## src/rtl/dcache_responder.sv

```systemverilog
// Direct-mapped write-back/write-allocate D-cache, 32-byte lines, line-granular pmem port.
// Latency: a hit gives mem_resp one cycle after the lookup edge; a miss adds pmem wait (plus write-back if dirty).
// Backpressure: requester holds the request until mem_resp; pmem outputs are held until pmem_resp. DCACHE_PERF_CNT_EN adds hit/miss counters.
module dcache_responder #(
  parameter int S_INDEX = 3
) (
  input  logic         clk,
  input  logic         rst,
  input  logic [31:0]  mem_address,
  input  logic         mem_read,
  input  logic         mem_write,
  input  logic [31:0]  mem_wdata,
  input  logic [3:0]   mem_byte_enable,
  output logic         mem_resp,
  output logic [31:0]  mem_rdata,
  output logic [31:0]  pmem_address,
  output logic         pmem_read,
  output logic         pmem_write,
  output logic [255:0] pmem_wdata,
  input  logic [255:0] pmem_rdata,
  input  logic         pmem_resp
`ifdef DCACHE_PERF_CNT_EN
  ,
  output logic [31:0]  perf_hits,
  output logic [31:0]  perf_misses
`endif
);

  localparam int SETS  = 1 << S_INDEX;
  localparam int TAG_W = 27 - S_INDEX;

  typedef enum logic [1:0] {
    IDLE,
    WB,
    FETCH,
    RESP
  } state_t;

  state_t state, state_nxt;

  logic [SETS-1:0]    valid_q;
  logic [SETS-1:0]    dirty_q;
  logic [TAG_W-1:0]   tag_arr  [SETS];
  logic [255:0]       line_arr [SETS];

  logic [TAG_W-1:0]   req_tag;
  logic [S_INDEX-1:0] req_idx;
  logic [2:0]         req_word;
  logic               req_vld;
  logic               hit;
  logic [255:0]       cur_line;
  logic               unused_addr_bits;

  assign req_tag          = mem_address[31:5+S_INDEX];
  assign req_idx          = mem_address[4+S_INDEX:5];
  assign req_word         = mem_address[4:2];
  assign req_vld          = mem_read | mem_write;
  assign hit              = valid_q[req_idx] && (tag_arr[req_idx] == req_tag);
  assign cur_line         = line_arr[req_idx];
  assign unused_addr_bits = ^mem_address[1:0];

  // All outputs decode from the async-reset state, so they drop as soon as rst falls.
  always_comb begin
    state_nxt    = state;
    mem_resp     = 1'b0;
    mem_rdata    = '0;
    pmem_read    = 1'b0;
    pmem_write   = 1'b0;
    pmem_address = '0;
    pmem_wdata   = '0;
    case (state)
      IDLE: begin
        if (req_vld) begin
          if (hit)
            state_nxt = RESP;
          else if (valid_q[req_idx] && dirty_q[req_idx])
            state_nxt = WB;
          else
            state_nxt = FETCH;
        end
      end
      WB: begin
        pmem_write   = 1'b1;
        pmem_address = {tag_arr[req_idx], req_idx, 5'b0};
        pmem_wdata   = cur_line;
        if (pmem_resp)
          state_nxt = FETCH;
      end
      FETCH: begin
        pmem_read    = 1'b1;
        pmem_address = {req_tag, req_idx, 5'b0};
        if (pmem_resp)
          state_nxt = RESP;
      end
      RESP: begin
        mem_resp  = 1'b1;
        mem_rdata = cur_line[{req_word, 5'b0} +: 32];
        state_nxt = IDLE;
      end
      default: state_nxt = IDLE;
    endcase
  end

  always_ff @(posedge clk or negedge rst) begin
    if (!rst) begin
      state   <= IDLE;
      valid_q <= '0;
      dirty_q <= '0;
    end else begin
      state <= state_nxt;
      if (state == WB && pmem_resp)
        dirty_q[req_idx] <= 1'b0;
      if (state == FETCH && pmem_resp) begin
        valid_q[req_idx] <= 1'b1;
        dirty_q[req_idx] <= 1'b0;
      end
      if (state == RESP && mem_write && (mem_byte_enable != 4'b0))
        dirty_q[req_idx] <= 1'b1;
    end
  end

  // Tag and data storage carry no reset; valid_q alone decides whether they mean anything.
  always_ff @(posedge clk) begin
    if (state == FETCH && pmem_resp) begin
      line_arr[req_idx] <= pmem_rdata;
      tag_arr[req_idx]  <= req_tag;
    end else if (state == RESP && mem_write) begin
      for (int b = 0; b < 4; b++) begin
        if (mem_byte_enable[b])
          line_arr[req_idx][{req_word, 2'(b), 3'b000} +: 8] <= mem_wdata[8*b +: 8];
      end
    end
  end

`ifdef DCACHE_PERF_CNT_EN
  always_ff @(posedge clk or negedge rst) begin
    if (!rst) begin
      perf_hits   <= '0;
      perf_misses <= '0;
    end else if (state == IDLE && req_vld) begin
      if (hit)
        perf_hits <= perf_hits + 32'd1;
      else
        perf_misses <= perf_misses + 32'd1;
    end
  end
`endif

  // Simultaneous read and write is a requester bug; the FSM serves it as a write.
  assert property (@(posedge clk) disable iff (!rst) !(mem_read && mem_write))
    else $error("dcache_responder: mem_read and mem_write asserted together");

endmodule
```

## config.mk

```make
export PLATFORM = ihp-sg13g2
export DESIGN_NAME = dcache_responder
export DESIGN_NICKNAME = d
export VERILOG_FILES = /design/src/rtl/dcache_responder.sv
export SDC_FILE = /design/constraint.sdc
export NUM_CORES = 2
export LEC_CHECK = 0
export BUFFER_PORTS_ARGS = -buffer_cell sg13g2_buf_1
export CORE_UTILIZATION = 56
export CTS_BUF_LIST = sg13g2_buf_8
export CTS_CLUSTER_DIAMETER = 100
export CTS_CLUSTER_SIZE = 8
export DETAILED_ROUTE_END_ITERATION = 16
export PLACE_DENSITY = 0.82
export SLEW_MARGIN = 10
export SYNTH_ARGS = -nofsm -noshare
export SYNTH_HDL_FRONTEND = slang
export SYNTH_SLANG_ARGS = --single-unit
```

## constraint.sdc

```tcl
create_clock -name clk -period 1.8 [get_ports clk]
set_input_delay 0.27 -clock clk [delete_from_list [all_inputs] [get_ports clk]]
set_output_delay 0.27 -clock clk [all_outputs]
set_load 0.005 [all_outputs]
```

### Word-level counts from Yosys, hierarchy flattened

Memory sizes are Yosys's and may differ from the RTL's.
Index checks and enable logic that the tools add are counted.

| word-level totals | value |
|---|---|
| bits in writable memories | 2240 |
| bits of input ports | 329 |
| latch bits | 0 |
| memory bits (read-only) | 0 |
| memories | 2 |
| register bits after elaboration | 18 |

Memory list:

| name | words | width | read ports | clocked after memory_dff | write ports | line | text |
|---|---|---|---|---|---|---|---|
| line_arr | 8 | 256 | 1 | 0 | 1 | 44 | `logic [255:0] line_arr [SETS];` |
| tag_arr | 8 | 24 | 1 | 0 | 1 | 43 | `logic [TAG_W-1:0] tag_arr [SETS];` |

| cells by class | value |
|---|---|
| bitwise logic cells | 1030 |
| multiplexer cells | 1063 |
| eq/ne operators | 7 |
| divide/modulo/power cells | 0 |
| $lt $le $gt $ge | 2 |
| add/subtract/negate cells | 4 |
| multipliers | 0 |
| shift-type cells | 9 |
| reductions and logical operators | 10 |

Operator list:

| kind | count |
|---|---|
| two-way mux 256 bit | 5 |
| two-way mux 1 bit | 1044 |
| bitwise OR 1 bit | 1025 |
| variable shift 8 x 10 -> 256 bit (first input constant) | 4 |
| indexed part select 8 x 10 -> 256 bit | 4 |
| indexed part select 256 x 9 -> 32 bit | 1 |
| case mux 32 bit (2 select lines) | 1 |
| negator 8 -> 10 bit | 4 |
| two-way mux 32 bit | 1 |
| == test 24 bit | 1 |
| two-way mux 8 bit | 3 |
| bitwise AND 8 bit | 2 |
| bitwise OR 8 bit | 2 |
| two-way mux 2 bit | 5 |
| inverter 8 bit | 1 |
| case mux 2 bit (4 select lines) | 1 |
| logical AND 1 bit | 7 |
| binary-select mux 1 bit (select 3 bit) | 2 |
| inequality test 2 bit (second input constant) | 3 |
| == test 2 bit (second input constant) | 2 |
| less-than comparator 3 x 4 -> 1 bit (second input constant) | 1 |
| nonzero test 4 bit | 1 |
| demux 1 bit (select 3 bit) | 1 |
| greater-or-equal comparator 3 x 1 -> 1 bit (second input constant) | 1 |
| other kinds (3) | 3 |

### Longest topological paths before layout

| logic depth | value |
|---|---|
| word-level depth | 11 |
| gate-level depth with buffers | 17 |
| depth with buffers taken out | 9 |

### Worst setup path after synthesis

OpenSTA, ideal clock, no wires.

| timing path | value |
|---|---|
| kind | input-to-output |
| from | input mem_address[5] |
| to | output mem_rdata[27] |
| buffers on the path | 5 |
| stages | 11 |
| slack | 0.065 ns |
| arrival | 1.465 ns |
| path through | buf_8 buf_16 buf_8 buf_4 buf_4 mux4_1 a221oi_1 mux4_1 nand2_1 o21ai_1 nor2_1 |

| between the ends | value |
|---|---|
| longest elaborated chain between the ends | 3 |

RTL lines:

| element | line | text |
|---|---|---|
| start: declaration | 9 | `input logic [31:0] mem_address,` |
| memory read (8 x 256 bit) | n/a |  |
| indexed part select 256 x 9 -> 32 bit | 97 | `mem_rdata = cur_line[{req_word, 5'b0} +: 32];` |
| two-way mux 32 bit | 71 | `case (state)` |
| end: declaration | 15 | `output logic [31:0] mem_rdata,` |

Every way passes these cells.

### Worst setup path after layout

| timing path | value |
|---|---|
| from | memory line_arr[6][23] |
| to | output mem_rdata[23] |

| between the ends | value |
|---|---|
| longest elaborated chain between the ends | 3 |

RTL lines:

| element | line |
|---|---|
| start: declaration | 44 |
| memory read (8 x 256 bit) | n/a |
| indexed part select 256 x 9 -> 32 bit | 97 |
| two-way mux 32 bit | 71 |

Every way passes these cells.

==> results.yml <==
global_routing:
  first_global_vias: 98800
  grt_antenna_before_repair: 8
  grt_use_total_pct: 18.4
  grt_overflow_total: 0
  grt_first_pass_wirelength_um: 855000
  maximum_number_of_pins_on_one_net_before_global_route_repair: 17
setup_path:
  timing.reg2reg.setup_slack_ps: -360
  cp_max_fo: 2
  cp-start-kind: "flop"
  worst_ep_required_time_ps: 1530
  worst_path_class_setup: "flop to output port"
  crit_reg_reg_endpoint: "line_arr[3][36]$_DFFE_PP_"
  rr_worst_depth: 10
  crit_path_end_kind: "output port"
  cp.arrival_ps: 2270
  regToRegStartpoint: "state[1]$_DFFE_PN0P_"
timing:
  timing.final.ws_setup_ps: -741
  timing_worst_slew_pin_value_ps: 506
  rsz0062_at_grt: "yes"
  setup-tns-final_ps: -165800
  report.final.hold_viol_count: 0
  finalWorstPathRequiredPeriod_ps: 2540
  max_freq_mhz: 394
  clock_skew_ps: 23.4
  drv_fanout: 1
  min_period_over_period_pct: 141
  timing.final.max_slew_violations: 0
  setup_viol: 1364
  relSlewSlack_pct: 79.8
detailed_routing:
  wl_per_cell_um: 46.6
  final_antenna_net_count: 0
  avgViaCountPerCell: 7.39
  vias_post_dr: 115000
  post_route_wl_um: 726000
  drt_pre_antenna_iters: 5
  initialDrtViolationCount: 15700
  drc: 0
synth:
  synth.ff_latch_count: 2258
  synthCells: 10800
  synthesis.area_per_instance_um2: 18.9
  yosysWarningCount: 1
  ys_dominant_reg_cell: "sg13g2_dfrbpq_1"
  netlist_area_um2: 204000
  ys_seq_area_share_pct: 54.1
  synth.lib_cells_used.distinct: 37
floorplanning:
  effective_utilization_at_floorplan_pct: 56.3
  rows: 159
  dieArea_um2: 409000
  core-area_um2: 363000
  boundaryPins: 652
  floorplan.die.width_um: 639
  n_tap_cell: 0
  chipHeight_um: 639
power_and_ir_drop:
  clockPowerShare_pct: 17.1
  powerDensity_nw_per_um2: 701
  seq_power_share_pct: 59.0
  share_comb_of_total_power_pct: 24.0
  power.internal_uw: 134000
  power_leakage_uw: 9.05
  power.net_switching_uw: 49300
  post-layout-total-power_uw: 183000
  switching_share_pct: 26.9
  max-vdd-ir-drop_mv: 16.6
clock_tree:
  cts.reportedPaths.clkPinSlew_ps: 40
  clock_tree.htree_level_count: 6
  worst_skew_pair.late_latency_ps: 550
  clock_sink_total: 2258
  number_of_cts_inserted_buffers: 366
  tritoncts: "built"
  cts_max_path_buffers: 4
  cts-root-buf: "sg13g2_buf_8"
placement:
  dp_hpwl_um: 454000
  port-buffer-count: 644
  place_congestion: 0.586
  placedInstanceArea_um2: 239000
  dp_worst_slack_ps: -1010
cells_and_area:
  layout_commonest_cell: "sg13g2_tiehi"
  layout-drive-gt1-share_pct: 17.9
  fillCellCount: 13200
  syn_to_final_growth_pct: 27.9
  final_net_count: 15900
  layout_common_cells: "2240 x sg13g2_tiehi, 2221 x sg13g2_dfrbpq_1, 1864 x sg13g2_nand2_1"
  final_area_um2: 261000
outcome:
  outcome: "finished, violations left"
  violations: "max-fanout violations, negative setup slack"
hold_path:
  timing.hold.worst.start: "pmem_rdata[190]"
  holdPathStages: 5
  min_to: "line_arr[1][190]$_DFFE_PP_"
  timing.hold.worst.class: "input pin to flop"
flow_run:
  max_cap_viol_count: 0
[logic make-up (layout without fill, tap and decap cells)]
family,after synthesis,after routing,share of synthesized area (%)
xor+xnor,23,23,0.163
buf+inv,1393,3925,9.59
compound gates,3118,3118,15.0
flops,2258,2258,54.1
simple gates,3069,3069,11.6
mux,935,935,9.52
other cells,2,2250,0.00710
[registers in the layout, summed over array words and instances (netlist names)]
signal	cells
dirty_q	8
line_arr	2048
state	2
tag_arr	192
valid_q	8
[metrics by stage]
| stage | hold slack [ps] | util (%) | instances |
|---|---|---|---|
| 2_1_floorplan | 261 | - | 13000 |
| 3_3_place_gp | 270 | 65.8 | 14800 |
| 3_5_place_dp | 275 | 65.8 | 14800 |
| 4_1_cts | 0.383 | 70.6 | 15400 |
| 5_1_grt | -5.51 | 72.0 | 15600 |
| 6_report | 115 | 72.0 | 15600 |
[power groups by stage]
| stage | Clock [uW] | Sequential, uW | Combinational (uW) |
|---|---|---|---|
| floorplan | 0 | 103000 | 20400 |
| global placement | 0 | 106000 | 31400 |
| detailed placement | 0 | 106000 | 32900 |
| CTS | 29400 | 106000 | 36000 |
| global route | 32100 | 109000 | 45600 |
| finish | 31300 | 108000 | 43900 |
[timing repair]
action | 4_1_cts | 5_1_grt
endpoints found under the setup margin | 814 | 1652
resized for setup | 893 | 475
hold endpoints to repair | 142 | 217
pin swaps | 198 | 185
hold buffers | 31 | 57
setup buffers | 196 | 165
[synthesized netlist by cell type, types with 56 or more instances]
master / number / area [um2]
sg13g2_a221oi_1: 210 / 3050
sg13g2_nor2b_1: 240 / 2180
sg13g2_buf_4: 634 / 9200
sg13g2_buf_8: 262 / 6180
sg13g2_nand2_1: 1881 / 13700
sg13g2_o21ai_1: 1669 / 15100
sg13g2_dfrbpq_1: 2258 / 111000
sg13g2_buf_1: 149 / 1080
sg13g2_and2_1: 99 / 898
sg13g2_mux2_1: 810 / 14700
sg13g2_mux4_1: 125 / 4760
sg13g2_buf_2: 286 / 2590
sg13g2_nor2_1: 628 / 4560
sg13g2_a21oi_1: 592 / 5370
sg13g2_a22oi_1: 635 / 6890
sg13g2_inv_1: 56 / 305
sg13g2_and4_1: 58 / 842
[worst max-delay path by stage]
stage | start | to | slack, ps
2_1_floorplan | mem_address[5] | mem_rdata[27] | 60
3_3_place_gp | mem_address[6] | mem_rdata[21] | -980
3_5_place_dp | mem_address[6] | mem_rdata[21] | -1010
4_1_cts | line_arr[1][126]$_DFFE_PP_ | mem_rdata[30] | -610
5_1_grt | line_arr[2][52]$_DFFE_PP_ | mem_rdata[20] | -870
6_report | line_arr[6][23]$_DFFE_PP_ | mem_rdata[23] | -740
[final cells by class]
type / instances / area, um2 / area share (%)
Multi-Input combinational cell: 7145 / 75200 / 28.7
Antenna cell: 5 / 27.2 / 0.0104
Tie cell: 2245 / 16300 / 6.23
Sequential cell: 2258 / 111000 / 42.3
Timing Repair Buffer: 3461 / 49400 / 18.9
Inverter: 57 / 361 / 0.138
Clock buffer: 402 / 9480 / 3.63
Clock inverter: 5 / 58.1 / 0.0222
[critical path, cell delays in order, from the launching register on]
cell and delay (ps):
sg13g2_dfrbpq_1 200, sg13g2_mux2_1 170, sg13g2_a221oi_1 310, sg13g2_o21ai_1 140
sg13g2_buf_2 130, sg13g2_mux4_1 280, sg13g2_o21ai_1 300, sg13g2_nor2_1 80
sg13g2_buf_1 100
[layer usage]
| layer | up-vias | part of all wire [%] | GRT usage, % | wire (um) |
|---|---|---|---|---|
| Metal5 | - | 1.5 | 0.257 | 10700 |
| Metal4 | 1367 | 20 | 5.11 | 148000 |
| Metal3 | 13300 | 39 | 28.4 | 283000 |
| Metal2 | 53700 | 39 | 41.5 | 285000 |
| Metal1 | 46700 | - | - | - |
No activity file was read; power rests on OpenSTA's default activity.
